[config.mk]
export PLATFORM = ihp-sg13g2
export DESIGN_NAME = keyboard_ctrl
export DESIGN_NICKNAME = d
export VERILOG_FILES = /design/src/rtl/keyboard_pkg.sv /design/src/rtl/keyboard_keymap.sv /design/src/rtl/keyboard_ctrl.sv
export SDC_FILE = /design/constraint.sdc
export NUM_CORES = 1
export LEC_CHECK = 0
export BUFFER_PORTS_ARGS = -buffer_cell sg13g2_buf_2
export CORE_ASPECT_RATIO = 0.75
export CORE_UTILIZATION = 45
export CTS_CLUSTER_SIZE = 5
export DETAILED_ROUTE_END_ITERATION = 8
export GPL_TIMING_DRIVEN = 0
export MAX_ROUTING_LAYER = Metal4
export PLACE_DENSITY = 0.69
export SETUP_SLACK_MARGIN = 0.15
export SLEW_MARGIN = 20
export SYNTH_ARGS = -nofsm -noshare
export SYNTH_HDL_FRONTEND = slang
export SYNTH_SLANG_ARGS = --single-unit
[constraint.sdc]
create_clock -name clk -period 2.2 [get_ports clk]
set_input_delay 0.44 -clock clk [delete_from_list [all_inputs] [get_ports clk]]
set_output_delay 0.44 -clock clk [all_outputs]
set_load 0.01 [all_outputs]
[src/rtl/keyboard_pkg.sv]
// Shared scan-code constants, FSM state type and direction bit positions
// for the PS/2 keyboard sequencer.
package keyboard_pkg;

    typedef enum logic [2:0] {
        IDLE,
        EXT,
        BRK,
        EXT_BRK,
        SKIP
    } kbd_state_t;

    localparam logic [7:0] SC_E0     = 8'hE0;
    localparam logic [7:0] SC_F0     = 8'hF0;
    localparam logic [7:0] SC_E1     = 8'hE1;
    localparam logic [7:0] SC_AA     = 8'hAA;
    localparam logic [7:0] SC_ACK    = 8'hFA;
    localparam logic [7:0] SC_ECHO   = 8'hEE;
    localparam logic [7:0] SC_RESEND = 8'hFE;
    localparam logic [7:0] SC_ERR0   = 8'h00;
    localparam logic [7:0] SC_ERR1   = 8'hFF;

    localparam logic [7:0] SC_W      = 8'h1D;
    localparam logic [7:0] SC_S      = 8'h1B;
    localparam logic [7:0] SC_A      = 8'h1C;
    localparam logic [7:0] SC_D      = 8'h23;
    localparam logic [7:0] SC_SPACE  = 8'h29;
    localparam logic [7:0] SC_ENTER  = 8'h5A;
    localparam logic [7:0] SC_UP     = 8'h75;
    localparam logic [7:0] SC_DOWN   = 8'h72;
    localparam logic [7:0] SC_LEFT   = 8'h6B;
    localparam logic [7:0] SC_RIGHT  = 8'h74;

    // Bit positions inside the {up,down,left,right} direction vectors
    localparam logic [1:0] DIR_UP    = 2'd3;
    localparam logic [1:0] DIR_DOWN  = 2'd2;
    localparam logic [1:0] DIR_LEFT  = 2'd1;
    localparam logic [1:0] DIR_RIGHT = 2'd0;

    localparam logic PLAYER1 = 1'b0;
    localparam logic PLAYER2 = 1'b1;

endpackage

[src/rtl/keyboard_keymap.sv]
// Combinational lookup of an (extended flag, scan code) pair to the game
// control it drives: owning player, direction bit or bomb.
module keyboard_keymap
    import keyboard_pkg::*;
(
    input  logic       ext,
    input  logic [7:0] code,
    output logic       player,
    output logic [1:0] dir_idx,
    output logic       is_bomb,
    output logic       hit
);

    always_comb begin
        player  = PLAYER1;
        dir_idx = DIR_RIGHT;
        is_bomb = 1'b0;
        hit     = 1'b1;
        case ({ext, code})
            {1'b0, SC_W}:     dir_idx = DIR_UP;
            {1'b0, SC_S}:     dir_idx = DIR_DOWN;
            {1'b0, SC_A}:     dir_idx = DIR_LEFT;
            {1'b0, SC_D}:     dir_idx = DIR_RIGHT;
            {1'b0, SC_SPACE}: is_bomb = 1'b1;
            {1'b1, SC_UP}:    begin player = PLAYER2; dir_idx = DIR_UP;    end
            {1'b1, SC_DOWN}:  begin player = PLAYER2; dir_idx = DIR_DOWN;  end
            {1'b1, SC_LEFT}:  begin player = PLAYER2; dir_idx = DIR_LEFT;  end
            {1'b1, SC_RIGHT}: begin player = PLAYER2; dir_idx = DIR_RIGHT; end
            {1'b0, SC_ENTER}: begin player = PLAYER2; is_bomb = 1'b1;      end
            default:          hit = 1'b0;
        endcase
    end

endmodule

[src/rtl/keyboard_ctrl.sv]
// PS/2 Set 2 scan-code sequencer: prefix tracking, held-key state for two
// players, bomb pulses, generic key events and prefix timeout resync.
module keyboard_ctrl
    import keyboard_pkg::*;
#(
    parameter int unsigned TIMEOUT_CYCLES = 2_500_000,
    parameter int unsigned PAUSE_SKIP     = 7
) (
    input  logic       clk,
    input  logic       reset_n,
    input  logic [7:0] rx_data,
    input  logic       rx_valid,
    output logic [3:0] p1_dir,
    output logic       p1_bomb,
    output logic [3:0] p2_dir,
    output logic       p2_bomb,
    output logic       key_evt,
    output logic [7:0] key_code,
    output logic       key_ext,
    output logic       key_break,
    output logic       sync_lost
);

    localparam int unsigned TW = (TIMEOUT_CYCLES > 1) ? $clog2(TIMEOUT_CYCLES) : 1;
    localparam int unsigned SW = (PAUSE_SKIP > 0) ? $clog2(PAUSE_SKIP + 1) : 1;
    localparam logic [TW-1:0] TO_LAST   = TW'(TIMEOUT_CYCLES - 1);
    localparam logic [SW-1:0] SKIP_INIT = SW'(PAUSE_SKIP);

    kbd_state_t    state, state_d;
    logic [TW-1:0] to_cnt, to_cnt_d;
    logic [SW-1:0] skip_cnt, skip_cnt_d;
    logic          do_make, do_break, evt_ext, timeout, clr_keys;
    logic          p1_bomb_held, p2_bomb_held;

    logic          map_player, map_bomb, map_hit;
    logic [1:0]    map_dir;

    keyboard_keymap u_keymap (
        .ext     (evt_ext),
        .code    (rx_data),
        .player  (map_player),
        .dir_idx (map_dir),
        .is_bomb (map_bomb),
        .hit     (map_hit)
    );

    always_ff @(posedge clk or negedge reset_n) begin
        if (!reset_n) begin
            state    <= IDLE;
            to_cnt   <= '0;
            skip_cnt <= '0;
        end else begin
            state    <= state_d;
            to_cnt   <= to_cnt_d;
            skip_cnt <= skip_cnt_d;
        end
    end

    always_comb begin
        state_d    = state;
        to_cnt_d   = to_cnt;
        skip_cnt_d = skip_cnt;
        do_make    = 1'b0;
        do_break   = 1'b0;
        evt_ext    = 1'b0;
        timeout    = 1'b0;
        clr_keys   = 1'b0;

        // A byte arriving on the expiry cycle wins, so timeout needs !rx_valid
        if (rx_valid || state == IDLE) begin
            to_cnt_d = '0;
        end else if (to_cnt == TO_LAST) begin
            timeout = 1'b1;
        end else begin
            to_cnt_d = to_cnt + 1'b1;
        end

        case (state)
            IDLE: begin
                if (rx_valid) begin
                    case (rx_data)
                        SC_E0: state_d = EXT;
                        SC_F0: state_d = BRK;
                        SC_E1: begin
                            if (PAUSE_SKIP != 0) begin
                                state_d    = SKIP;
                                skip_cnt_d = SKIP_INIT;
                            end
                        end
                        SC_AA: clr_keys = 1'b1;
                        SC_ACK, SC_ECHO, SC_RESEND, SC_ERR0, SC_ERR1: ;
                        default: do_make = 1'b1;
                    endcase
                end
            end
            EXT: begin
                evt_ext = 1'b1;
                if (rx_valid) begin
                    case (rx_data)
                        SC_F0: state_d = EXT_BRK;
                        SC_E0: ;
                        default: begin
                            do_make = 1'b1;
                            state_d = IDLE;
                        end
                    endcase
                end
            end
            BRK: begin
                if (rx_valid) begin
                    do_break = 1'b1;
                    state_d  = IDLE;
                end
            end
            EXT_BRK: begin
                evt_ext = 1'b1;
                if (rx_valid) begin
                    do_break = 1'b1;
                    state_d  = IDLE;
                end
            end
            SKIP: begin
                if (rx_valid) begin
                    if (skip_cnt <= SW'(1)) begin
                        skip_cnt_d = '0;
                        state_d    = IDLE;
                    end else begin
                        skip_cnt_d = skip_cnt - 1'b1;
                    end
                end
            end
            default: state_d = IDLE;
        endcase

        if (timeout) begin
            state_d    = IDLE;
            skip_cnt_d = '0;
        end
    end

    always_ff @(posedge clk or negedge reset_n) begin
        if (!reset_n) begin
            p1_dir       <= '0;
            p2_dir       <= '0;
            p1_bomb      <= 1'b0;
            p2_bomb      <= 1'b0;
            p1_bomb_held <= 1'b0;
            p2_bomb_held <= 1'b0;
            key_evt      <= 1'b0;
            key_code     <= '0;
            key_ext      <= 1'b0;
            key_break    <= 1'b0;
            sync_lost    <= 1'b0;
        end else begin
            key_evt   <= do_make | do_break;
            sync_lost <= timeout;
            p1_bomb   <= 1'b0;
            p2_bomb   <= 1'b0;

            if (do_make || do_break) begin
                key_code  <= rx_data;
                key_ext   <= evt_ext;
                key_break <= do_break;
            end

            if (clr_keys) begin
                p1_dir       <= '0;
                p2_dir       <= '0;
                p1_bomb_held <= 1'b0;
                p2_bomb_held <= 1'b0;
            end

            if (map_hit && (do_make || do_break)) begin
                if (map_bomb) begin
                    // Pulse only on the first make; typematic repeats see held set
                    if (map_player == PLAYER1) begin
                        p1_bomb      <= do_make & ~p1_bomb_held;
                        p1_bomb_held <= do_make;
                    end else begin
                        p2_bomb      <= do_make & ~p2_bomb_held;
                        p2_bomb_held <= do_make;
                    end
                end else if (map_player == PLAYER1) begin
                    p1_dir[map_dir] <= do_make;
                end else begin
                    p2_dir[map_dir] <= do_make;
                end
            end
        end
    end

endmodule

Word level (Yosys, flattened, before mapping)
Index checks and enable logic that the tools add are counted.

cells by class
  reductions and logical operators = 19
  divide/modulo/power cells = 0
  $mul = 0
  bitwise operators = 5
  equal/unequal tests = 32
  order comparisons = 3
  shifts and indexed selects = 0
  multiplexer cells = 60
  add/subtract/negate cells = 2

operators by type and width
  kind                     number
  $eq A8 B8 Y1 const B     8
  $mux W22                 2
  $eq A9 B9 Y1 const B     4
  $mux W3                  11
  $mux W4                  8
  $mux W1                  30
  $eq A9 B5 Y1 const B     3
  $add A22 B1 Y22 const B  1
  $eq A22 B22 Y1 const B   1
  $eq A9 B6 Y1 const B     2
  $ne A3 B3 Y1 const B     5
  $reduce_or A2 Y1         7
  $pmux W3 S2              2
  $pmux W3 S4              1
  $reduce_or A10 Y1        1
  $eq A9 B7 Y1 const B     1
  $pmux W3 S3              1
  $reduce_or A9 Y1         1
  $bwmux W4                2
  $logic_not A8 Y1         1
  $reduce_and A7 Y1        1
  $eq A3 B2 Y1 const B     2
  $pmux W2 S3              1
  $ne A5 B2 Y1 const B     1
  other kinds (20)         24

storage, ports and cells
  latch bits = 0
  bits in writable memories = 0
  bits in read-only memories = 0
  output and inout bits = 22
  register bits after elaboration = 52
  memories = 0

Longest topological paths before layout
Gate-level depths: netlist of run 1.

  depth in word-level cells = 14
  gate-level depth with buffers = 10

By module
Synthesis of run 1 repeated with hierarchy kept, for this count alone.

second synthesis, totals
  cells, all modules = 313
  area total of the unflattened synthesis = 5,237.9 sq um

modules (own cells, without submodules)
  module           area each (sq um)  times used  cells an instance
  keyboard_ctrl    4,838.9            1           271
  keyboard_keymap  399.1              1           42

Worst setup path after synthesis of run 1
OpenSTA, ideal clock, no wires.

  path type = input to register
  from = input rx_data[5]
  to = register p2_dir[0]
  cell stages on the path = 7
  data required time = 2,082 ps
  arrival = 1,417 ps
  setup time = 118 ps
  setup slack = 665 ps
  path buffers = 1
  cells stage by stage = buf_2 -> nand2b_1 -> nor4_1 -> nand2_1 -> a221oi_1 -> nand4_1 -> mux2_1

on the way
  longest elaborated chain between the ends = 11
  elaborated cells on any way between the ends = 51

ends and longest elaborated chain
  what                                                                       RTL line               source
  from (decl)                                                                keyboard_ctrl.sv:11    input logic [7:0] rx_data,
  $eq A9 B5 Y1 / $eq A9 B9 Y1 (equally long branches)                        keyboard_keymap.sv:19  case ({ext, code})
  $reduce_or A2 Y1 (no source line)                                          -
  $pmux W2 S3                                                                keyboard_keymap.sv:19
  $lt A2 B3 Y1 (implied by the code) / $ge A2 B1 Y1 (equally long branches)  keyboard_ctrl.sv:186   p2_dir[map_dir] <= do_make;
  $logic_and A1 B1 Y1 (implied by the code)                                  keyboard_ctrl.sv:186
  $mux W1 (implied by the code)                                              keyboard_ctrl.sv:186
  $demux W1 S2                                                               keyboard_ctrl.sv:186
  $bwmux W4                                                                  keyboard_ctrl.sv:186
  $mux W4                                                                    keyboard_ctrl.sv:183   end else if (map_player == PLAYER1) begin
  $mux W4                                                                    keyboard_ctrl.sv:174   if (map_bomb) begin
  $mux W4 (*)                                                                keyboard_ctrl.sv:173   if (map_hit && (do_make || do_break)) begin
  to (signal, indexed assignment)                                            keyboard_ctrl.sv:186
  to (decl)                                                                  keyboard_ctrl.sv:15    output logic [3:0] p2_dir,

Every way passes the cells marked *; elsewhere a longest branch is shown, timed or not.
A chain may end at the register's enable or synchronous reset.

Worst setup path after layout of run 1
  from = input rx_data[1]
  to = register p2_dir[0]

The elaborated chain is that of the path after synthesis.

==> run summary, run 1 <==
Die H -> 129 microns
Slew at the pin with the worst max-slew slack -> 375 ps
Sequential cell area -> 0.00255 sq mm
# IOs -> 33
Crit start category -> input port
Worst Setup Path Type -> input port to flop
Final hold vios -> 0
Pre-CTS setup slack -> 178 ps
# Taps -> 0
Synthesized cell area -> 0.00530 sq mm
Final wirelength -> 9.60 mm
Die width -> 160 microns
Port buffer count -> 32
Endpoints failing setup -> 0
Seq/Total Area, Yosys -> 0.481
Pleak -> 0.357 uW
Synthesized flop and latch total -> 52
Area grow syn2layout -> 11.8%
Post-CTS Setup Inserts -> 0
Hpwl dp -> 7.50 mm
Antenna viol nets, final -> 0
Data required, critical path -> 2330 ps
CTS resizes -> 0
Delay-heaviest family, CP -> simple AND/OR/NAND/NOR gates
Multi-input logic area -> 0.00252 sq mm
Maximum vdd drop -> 3.71 mV
DRC -> 0
Number of global-route vias before repair -> 2,692
Fillers -> 670
CTS tree -> built
Worst reg-to-reg path cell count -> 8
Hold Buf Count CTS -> 0
Share of cells above drive strength 1 -> 0.131
Full die area -> 0.0207 sq mm
CP most frequent cell -> buf_2
Rows -> 24
Slew margin rel. -> 0.851
Unique cell type count in the Yosys netlist -> 29
Iter 0 DRT Violations -> 143
Commonest non-fill, non-tap cell in the layout -> dfrbpq_1
Most frequent cells in the layout -> dfrbpq_1, buf_2, buf_1, nand2_1, nor2_1
PnR worst setup slack -> 385 ps
Core Box Area -> 0.0113 sq mm
Max-Cap Viols -> 0
Max-fanout violation count -> 0
Minimum clock period -> 1810 ps
Critical path arrival -> 1940 ps
Min-Delay Path Depth -> 1
Final period utilization -> 0.825
# diodes -> 0
Critical-path top delay cell -> nor4_1
Design area -> 0.00592 sq mm
Placement Cell Area -> 0.00577 sq mm
Vias -> 2,517
Worst-path cell chain -> buf_2 -> buf_2 -> buf_1 -> nand2b_1 -> nor4_1 -> nand2_1 -> a221oi_1 -> nand4_1 -> mux2_1
Cell total after placement -> 385
Total power -> 2140 uW
Pins Over Slew Limit -> 0
First-pass GRT wire length -> 16.0 mm
Starting Density -> 0.468
Clk_skew -> 7.22 ps
CTS max path bufs -> 2
Crit path max fanout -> 8
CP endpoint kind -> flop
Largest net degree at the start of global routing -> 9
Routability Congestion -> 0.581
Drt wl/cell -> 24.1 microns
Clock root buffer master -> buf_4
GRT Util Overall -> 0.0940
Critical path's largest stage delay -> 340 ps
Gate Count Post-Synth -> 328
Via density -> 6.32
Outcome -> finished clean
GR Overflow Total -> 0
RSZ-0062 raised after global routing -> no
Skew-Pair Late Insertion Delay -> 240 ps
H-tree depth -> 3
HP Class -> flop to flop
Initial antenna violation count -> 0
Clock sinks -> 52
TritonRoute pass-1 iters -> 4
Post-Syn Nets -> 339
Final #Nets -> 407
Syn Area/Cell -> 16.2 sq um
Final non-filler cell total -> 398
Synth Warn # -> 1
Critical path depth -> 9
Power Dens Cells -> 362 mW/mm^2
Setup_tns -> 0 ps
Clk slew on worst S/H paths -> 50 ps
Num CTS Buffers -> 9
F_max -> 551 MHz
Worst path bufs/invs -> 3
## metrics by stage
step,utilization,hold slack [ps]
floorplan,-,232
global placement,0.494,249
detailed placement,0.510,254
CTS,0.523,268
global route,0.523,285
finish,0.523,266
## kinds of logic (layout without fill, tap and decap cells)
family,Yosys count,in the layout,share of synthesized area
compound gates,40,40,0.0739
xor+xnor,19,19,0.0520
buf+inv,34,104,0.0438
flops,52,52,0.481
mux,20,20,0.0685
simple gates,163,163,0.281
## cells in the mapped netlist (all sizes together)
master / count / area share
nand4: 15 / 0.031
and4: 7 / 0.020
buf: 18 / 0.027
nand3b: 2 / 0.0048
a22oi: 2 / 0.0041
nand2b: 10 / 0.017
mux2: 20 / 0.068
nor4: 11 / 0.023
xnor2: 8 / 0.022
and3: 3 / 0.0072
dfrbpq: 52 / 0.48
o21ai: 23 / 0.039
a21o: 4 / 0.0096
or4: 1 / 0.0027
a221oi: 2 / 0.0055
or2: 1 / 0.0017
nand2: 31 / 0.042
a21oi: 9 / 0.015
xor2: 11 / 0.030
nor3: 10 / 0.018
and2: 10 / 0.017
nand3: 14 / 0.024
nor2b: 18 / 0.031
nor2: 30 / 0.041
inv: 16 / 0.016
## state kept, by name (all words and copies together), names as in the netlist, 3 cells and up
| name | count |
|---|---|
| to_cnt | 22 |
| key_code | 8 |
| skip_cnt | 3 |
| p1_dir | 4 |
| p2_dir | 4 |
| state | 3 |
## worst paths after layout
kind | slack [ps] | endpoint | from
worst max-delay path | 390 | p2_dir[0]$_DFF_PN0_ | rx_data[1]
worst max register to register | 510 | p2_dir[0]$_DFF_PN0_ | state[2]$_DFFE_PN0P_
worst min-delay path | 270 | p1_bomb$_DFF_PN0_ | p1_bomb_held$_DFF_PN0_
max in group asynchronous | 1270 | to_cnt[3]$_DFFE_PN0P_ | reset_n
worst min register to register | 270 | p1_bomb$_DFF_PN0_ | p1_bomb_held$_DFF_PN0_
min in group asynchronous | 550 | p1_dir[2]$_DFF_PN0_ | reset_n
## power by group
| group | switching [uW] | total [uW] | internal, uW |
|---|---|---|---|
| Sequential | 44.9 | 1440 | 1390 |
| Combinational | 193 | 336 | 143 |
| Clock | 210 | 367 | 156 |
| Total | 448 | 2140 | 1690 |
## final cells by class
cell class | instances | area share
timing repair buffer | 57 | 0.0796
multi-input combinational | 242 | 0.425
sequential | 52 | 0.430
clock buffer | 9 | 0.0221
inverter | 16 | 0.0147
clock inverter | 4 | 0.00368
buffer | 18 | 0.0245
## per-layer routing
layer	global-route usage	vias up	routed length, microns
Metal5	-	-	0
Metal4	0	0	103
Metal3	0.121	36	4950
Metal2	0.150	1168	4560
Metal1	-	1313	-
(Power assumes the default switching activity.)
==> run 2: changes to the inputs <==
--- a/config.mk
+++ b/config.mk
@@ -12,7 +12,7 @@
 export DETAILED_ROUTE_END_ITERATION = 8
 export GPL_TIMING_DRIVEN = 0
 export MAX_ROUTING_LAYER = Metal4
-export PLACE_DENSITY = 0.69
+export PLACE_DENSITY = 0.71
 export SETUP_SLACK_MARGIN = 0.15
 export SLEW_MARGIN = 20
 export SYNTH_ARGS = -nofsm -noshare
==> constraint.sdc (replaced) <==
create_clock -name clk -period 1.5 [get_ports clk]
set_input_delay 0.3 -clock clk [delete_from_list [all_inputs] [get_ports clk]]
set_output_delay 0.3 -clock clk [all_outputs]
set_load 0.01 [all_outputs]
==> run 2 against run 1 <==
Net effect:
- clock-buffer cell count unchanged
- design area increased by 13%
- sequential share of layout area decreased by 4.9 points
- first-iteration DRC count increased by 44%
- flip-flop and latch count unchanged
- clock skew about the same
- global-route usage increased by 0.63 points
- critical endpoint unchanged
- sequential power increased by 47%
- non-clock buffer count increased by 53
- die area unchanged
==> run summary, run 2 (synthesized netlist as in run 1, its figures left out) <==
Commonest non-fill, non-tap cell in the layout -> buf_1
Final period utilization -> 0.925
Worst Hold Path EP -> p2_bomb$_DFF_PN0_
Worst reg-to-reg path cell count -> 11 (+3)
Antenna viol nets, final -> 0 (unchanged)
Share of cells above drive strength 1 -> 0.237 (+0.107)
Drt wl/cell -> 24.6 microns (+2.1%)
Vias -> 2,786 (+11%)
Area grow syn2layout -> 26.7%
Clk slew on worst S/H paths -> 50 ps (about the same)
Critical path arrival -> 1510 ps (-430 ps)
Min-Delay Path Depth -> 1 (unchanged)
Total power -> 3290 uW (+54%)
Cell total after placement -> 386 (+0.26%)
Port buffer count -> 32 (unchanged)
Hold Slack -> 271 ps (+5.14 ps)
Slew margin rel. -> 0.870 (+0.0192)
Largest Register -> to_cnt
Via density -> 6.18 (-2.3%)
Number of global-route vias before repair -> 2,743 (+1.9%)
Worst-path cell chain -> buf_2 -> buf_2 -> buf_4 -> nand2b_1 -> nor4_2 -> buf_2 -> nand2_2 -> a221oi_1 -> nand4_1 -> mux2_1
Starting Density -> 0.468 (unchanged)
Hold Startpoint -> p2_bomb_held$_DFF_PN0_
Die width -> 160 microns (unchanged)
Pre-CTS setup slack -> -355 ps (-533 ps)
Clock sinks -> 52 (unchanged)
Max-fanout violation count -> 0 (unchanged)
R2r setup slk -> 140 ps (-370 ps)
Power Dens Cells -> 490 mW/mm^2 (+35%)
Data required, critical path -> 1620 ps (-710 ps)
GRT Util Overall -> 0.100 (+0.00629)
Final non-filler cell total -> 451 (+13%)
Die H -> 129 microns (unchanged)
Final wirelength -> 11.1 mm (+16%)
HP Class -> flop to flop
CP endpoint kind -> flop
Pleak -> 0.331 uW (-7.3%)
First-pass GRT wire length -> 16.9 mm (+5.4%)
Full die area -> 0.0207 sq mm (unchanged)
GR Overflow Total -> 0 (unchanged)
Crit start category -> input port
Slew at the pin with the worst max-slew slack -> 327 ps (-48.2 ps)
# IOs -> 33 (unchanged)
Hpwl dp -> 7.54 mm (+0.54%)
Final #Nets -> 460 (+13%)
CTS tree -> built
Crit path max fanout -> 8 (unchanged)
RSZ-0062 raised after global routing -> yes
Num CTS Buffers -> 9 (unchanged)
Outcome -> finished clean
Critical-path top delay cell -> a221oi_1
Minimum clock period -> 1390 ps
Clock root buffer master -> buf_4
PnR worst setup slack -> 113 ps (-272 ps)
Worst Setup Path Type -> input port to flop
Most frequent cells in the layout -> buf_1, buf_2, dfrbpq_1, nor2_1, nand2_1
Flip-flop count of the largest register, all copies and words added -> 22 (unchanged)
Worst path bufs/invs -> 4 (+1)
# Taps -> 0 (unchanged)
Routability Congestion -> 0.595 (+2.4%)
Endpoints failing setup -> 0 (unchanged)
Pins Over Slew Limit -> 0 (unchanged)
Biggest regs -> to_cnt: 22 flops, key_code: 8 flops
F_max -> 721 MHz
Clk_skew -> 7.20 ps (-0.0223 ps)
Largest net degree at the start of global routing -> 9 (unchanged)
Iter 0 DRT Violations -> 206 (+44%)
Max-Cap Viols -> 0 (unchanged)
Rows -> 24 (unchanged)
DRC -> 0 (unchanged)
Reg2Reg Launch Point -> state[2]$_DFFE_PN0P_
H-tree depth -> 3 (unchanged)
Reg-to-reg endpoint -> p2_bomb_held$_DFF_PN0_
Fillers -> 582 (-13%)
Critical path depth -> 10 (+1)
Final hold vios -> 0 (unchanged)
Initial antenna violation count -> 0 (unchanged)
Crit path from -> rx_data[5]
Critical path's largest stage delay -> 180 ps (-160 ps)
CP most frequent cell -> buf_2
# diodes -> 0 (unchanged)
Maximum vdd drop -> 10.6 mV (+180%)
Delay-heaviest family, CP -> simple AND/OR/NAND/NOR gates
Core Box Area -> 0.0113 sq mm (unchanged)
Skew-Pair Late Insertion Delay -> 240 ps (about the same)
CTS max path bufs -> 2 (unchanged)
TritonRoute pass-1 iters -> 4 (unchanged)
-- run 2: repair_timing --
item | in CTS | in global routing
pin swaps | 11 | 24
endpoints found under the setup margin | 39 | 32
setup buffers | 21 | 31
resized for setup | 43 | 32
hold buffers | 0 | 0
-- run 2: how the worst max path moves through the flow --
stage                                          to
after detailed placement      p2_dir[0]$_DFF_PN0_
after global placement        p1_dir[2]$_DFF_PN0_
after CTS                  to_cnt[19]$_DFFE_PN0P_
after global routing          p2_dir[0]$_DFF_PN0_
after floorplan           key_code[7]$_DFFE_PN0P_
final                         p2_dir[0]$_DFF_PN0_
-- run 2: layout make-up --
type                            instances  area, sq um  share of cell area
Timing Repair Buffer                  110         1080               0.161
Multi-Input combinational cell        242         2640               0.393
Clock inverter                          4         21.8             0.00324
Clock buffer                            9          131              0.0195
Buffer                                 18          192              0.0286
Sequential cell                        52         2550               0.381
Inverter                               16         94.3              0.0141
-- run 2: routing by layer --
layer | share of wire | wire (microns) | up-vias | track usage
Metal2 | 0.49 | 5410 | 1260 | 0.171
Metal1 | - | - | 1415 | -
Metal5 | 0 | 0 | - | -
Metal3 | 0.46 | 5120 | 111 | 0.121
Metal4 | 0.053 | 585 | 0 | 0.000463
-- run 2: worst register-to-register path: cells and delay by family (launching register included) --
family / cells / stage delay (ps)
and+or+nand+nor: 4 / 510
buffers and inverters: 5 / 430
DFF: 1 / 170
AOI/OAI and AO/OA: 2 / 140
-- run 2: power by group --
part           total, uW  switching [uW]  internal (uW)
clock network        537             307            230
registers           2120            68.8           2050
logic                632             337            295
-- run 2: metrics by stage --
step,utilization,setup TNS [ps],instance area (sq um)
finish,0.593,0,6710
global route,0.593,0,6710
CTS,0.558,0,6320
detailed placement,0.512,-6570,5790
global placement,0.495,-3310,5600
floorplan,-,0,5310
==> run 3: changes to the inputs <==
--- a/config.mk
+++ b/config.mk
@@ -7,12 +7,12 @@
 export LEC_CHECK = 0
 export BUFFER_PORTS_ARGS = -buffer_cell sg13g2_buf_2
 export CORE_ASPECT_RATIO = 0.75
-export CORE_UTILIZATION = 45
+export CORE_UTILIZATION = 53
 export CTS_CLUSTER_SIZE = 5
 export DETAILED_ROUTE_END_ITERATION = 8
 export GPL_TIMING_DRIVEN = 0
 export MAX_ROUTING_LAYER = Metal4
-export PLACE_DENSITY = 0.71
+export PLACE_DENSITY = 0.82
 export SETUP_SLACK_MARGIN = 0.15
 export SLEW_MARGIN = 20
 export SYNTH_ARGS = -nofsm -noshare
==> run 3 against run 2 <==
Net effect:
- the flow now finishes with violations (setup timing)
- non-clock buffer count rose by 8
- largest power group unchanged
- combinational power rose by 16%
- global-route usage rose by 1.4 points
- power rose by 3.6%
- critical path type unchanged
- routed wire length rose by 24%
- cell count rose by 1.8%
- sequential power barely moved
==> run summary, run 3 (synthesized netlist as in run 1, its figures left out) <==
Die width -> 150 microns (-6.1%)
# diodes -> 0 (unchanged)
CTS tree -> built
Cell total after placement -> 385 (-0.26%)
Power Dens Cells -> 481 mW/mm^2 (-1.9%)
Clock sinks -> 52 (unchanged)
Rows -> 22 (-8.3%)
RSZ-0062 raised after global routing -> yes
Biggest regs -> to_cnt: 22 flops, key_code: 8 flops
GR Overflow Total -> 0 (unchanged)
Hold Buf Count CTS -> 0 (unchanged)
TritonRoute pass-1 iters -> 5 (+1)
Initial antenna violation count -> 0 (unchanged)
Clk_skew -> 9.34 ps (+2.14 ps)
Critical path arrival -> 1640 ps (+130 ps)
Clk slew on worst S/H paths -> 50 ps (about the same)
Die H -> 122 microns (-5.7%)
Number of global-route vias before repair -> 2,840 (+3.5%)
Sequential cell area -> 0.00256 sq mm (about the same)
Final wirelength -> 13.8 mm (+24%)
Maximum vdd drop -> 8.96 mV (-15%)
Pleak -> 0.220 uW (-34%)
Antenna viol nets, final -> 0 (unchanged)
Vias -> 3,188 (+14%)
Final hold vios -> 0 (unchanged)
Most frequent cells in the layout -> buf_1, dfrbpq_1, buf_2, nor2_1, nand2_1
GRT Util Overall -> 0.114 (+0.0137)
Max-fanout violation count -> 0 (unchanged)
Final #Nets -> 468 (+1.7%)
Clock root buffer master -> buf_4
Routability Congestion -> 0.586 (-1.5%)
Final non-filler cell total -> 459 (+1.8%)
Flip-flop count of the largest register, all copies and words added -> 22 (unchanged)
Via density -> 6.95 (+12%)
Metal2 wire length -> 6.19 mm (+14%)
# Taps -> 0 (unchanged)
Max-Cap Viols -> 0 (unchanged)
Slew at the pin with the worst max-slew slack -> 241 ps (-85.8 ps)
First-pass GRT wire length -> 17.0 mm (+0.85%)
CP endpoint kind -> flop
DRC -> 0 (unchanged)
Starting Density -> 0.553 (+0.0851)
Drt wl/cell -> 30.1 microns (+22%)
Area grow syn2layout -> 33.7%
Slew margin rel. -> 0.904 (+0.0342)
Full die area -> 0.0183 sq mm (-12%)
Iter 0 DRT Violations -> 245 (+19%)
Reg2Reg Launch Point -> to_cnt[15]$_DFFE_PN0P_
Largest Register -> to_cnt
Endpoints failing setup -> 6 (+6)
CTS max path bufs -> 2 (unchanged)
Hold Startpoint -> p2_bomb_held$_DFF_PN0_
Total power -> 3410 uW (+3.6%)
F_max -> 661 MHz (-8.3%)
H-tree depth -> 3 (unchanged)
Num CTS Buffers -> 9 (unchanged)
Core Box Area -> 0.00958 sq mm (-15%)
Minimum clock period -> 1510 ps (+125 ps)
HP Class -> flop to flop
Commonest non-fill, non-tap cell in the layout -> buf_1
Crit path max fanout -> 8 (unchanged)
Hpwl dp -> 7.34 mm (-2.7%)
Worst Setup Path Type -> input port to flop
Multi-input logic area -> 0.00271 sq mm (+2.6%)
Final Core Density -> 0.740 (+0.147)
Largest net degree at the start of global routing -> 9 (unchanged)
Outcome -> finished with violations
Pins Over Slew Limit -> 0 (unchanged)
Share of cells above drive strength 1 -> 0.255 (+0.0177)
Port buffer count -> 32 (unchanged)
Metal3 WL post-DR -> 5.80 mm (+13%)
Data required, critical path -> 1630 ps (about the same)
Crit start category -> input port
# IOs -> 33 (unchanged)
Skew-Pair Late Insertion Delay -> 240 ps (about the same)
WL Metal4 -> 1.83 mm (+210%)
PnR worst setup slack -> -12.5 ps (-125 ps)
Crit path from -> rx_data[2]
Failing checks -> setup timing
Final period utilization -> 1.01 (+0.0836)
Fillers -> 362 (-38%)
## run 3: critical path, cell delays in order
cell and delay, ps:
buf_2 80, buf_8 90, buf_16 80, nor4_2 190, o21ai_1 140, buf_1 110, o21ai_1 80, buf_1 140
a21oi_2 80, buf_1 110, buf_4 100, mux2_1 120
## run 3: timing repair
action / CTS / global route
endpoints found under the setup margin: 39 / 38
setup buffers: 28 / 33
resized for setup: 33 / 71
pin swaps: 14 / 29
## run 3: area by class of cell
cell class                      count  share of cell area
Multi-Input combinational cell    242               0.382
Sequential cell                    52               0.361
Timing Repair Buffer              118               0.182
Buffer                             18              0.0402
Clock buffer                        9              0.0184
Inverter                           16              0.0133
Clock inverter                      4             0.00307
## run 3: report_power, final
part | total, uW | switching [uW] | internal, uW
registers | 2130 | 76.5 | 2050
logic | 732 | 389 | 343
clock network | 547 | 317 | 230
total | 3410 | 783 | 2620
## run 3: routing by layer
layer,vias to the layer above,GRT usage,part of all wire
Metal4,0,0.00179,0.13
Metal3,274,0.138,0.42
Metal1,1439,-,-
Metal2,1475,0.195,0.45
Metal5,-,-,0
## run 3: worst paths after layout
check,depth (start not counted),slack (ps),end
min in group asynchronous,3,640,to_cnt[2]$_DFFE_PN0P_
hold reg to reg,1,270,p2_bomb$_DFF_PN0_
hold / removal,1,270,p2_bomb$_DFF_PN0_
max in group asynchronous,4,510,key_break$_DFFE_PN0P_
setup reg to reg,7,60,state[0]$_DFFE_PN0P_
setup / recovery,12,-10,p1_dir[2]$_DFF_PN0_
## run 3: through the flow
step / TNS (ps) / hold WS, ps / cell area, sq um / worst slack (ps)
floorplan: 0 / 232 / 5310 / 158
global placement: -2600 / 248 / 5600 / -151
detailed placement: -5910 / 246 / 5780 / -306
CTS: 0 / 260 / 6290 / 104
global route: -59.3 / 289 / 7090 / -12.4
finish: -36.3 / 270 / 7090 / -12.5
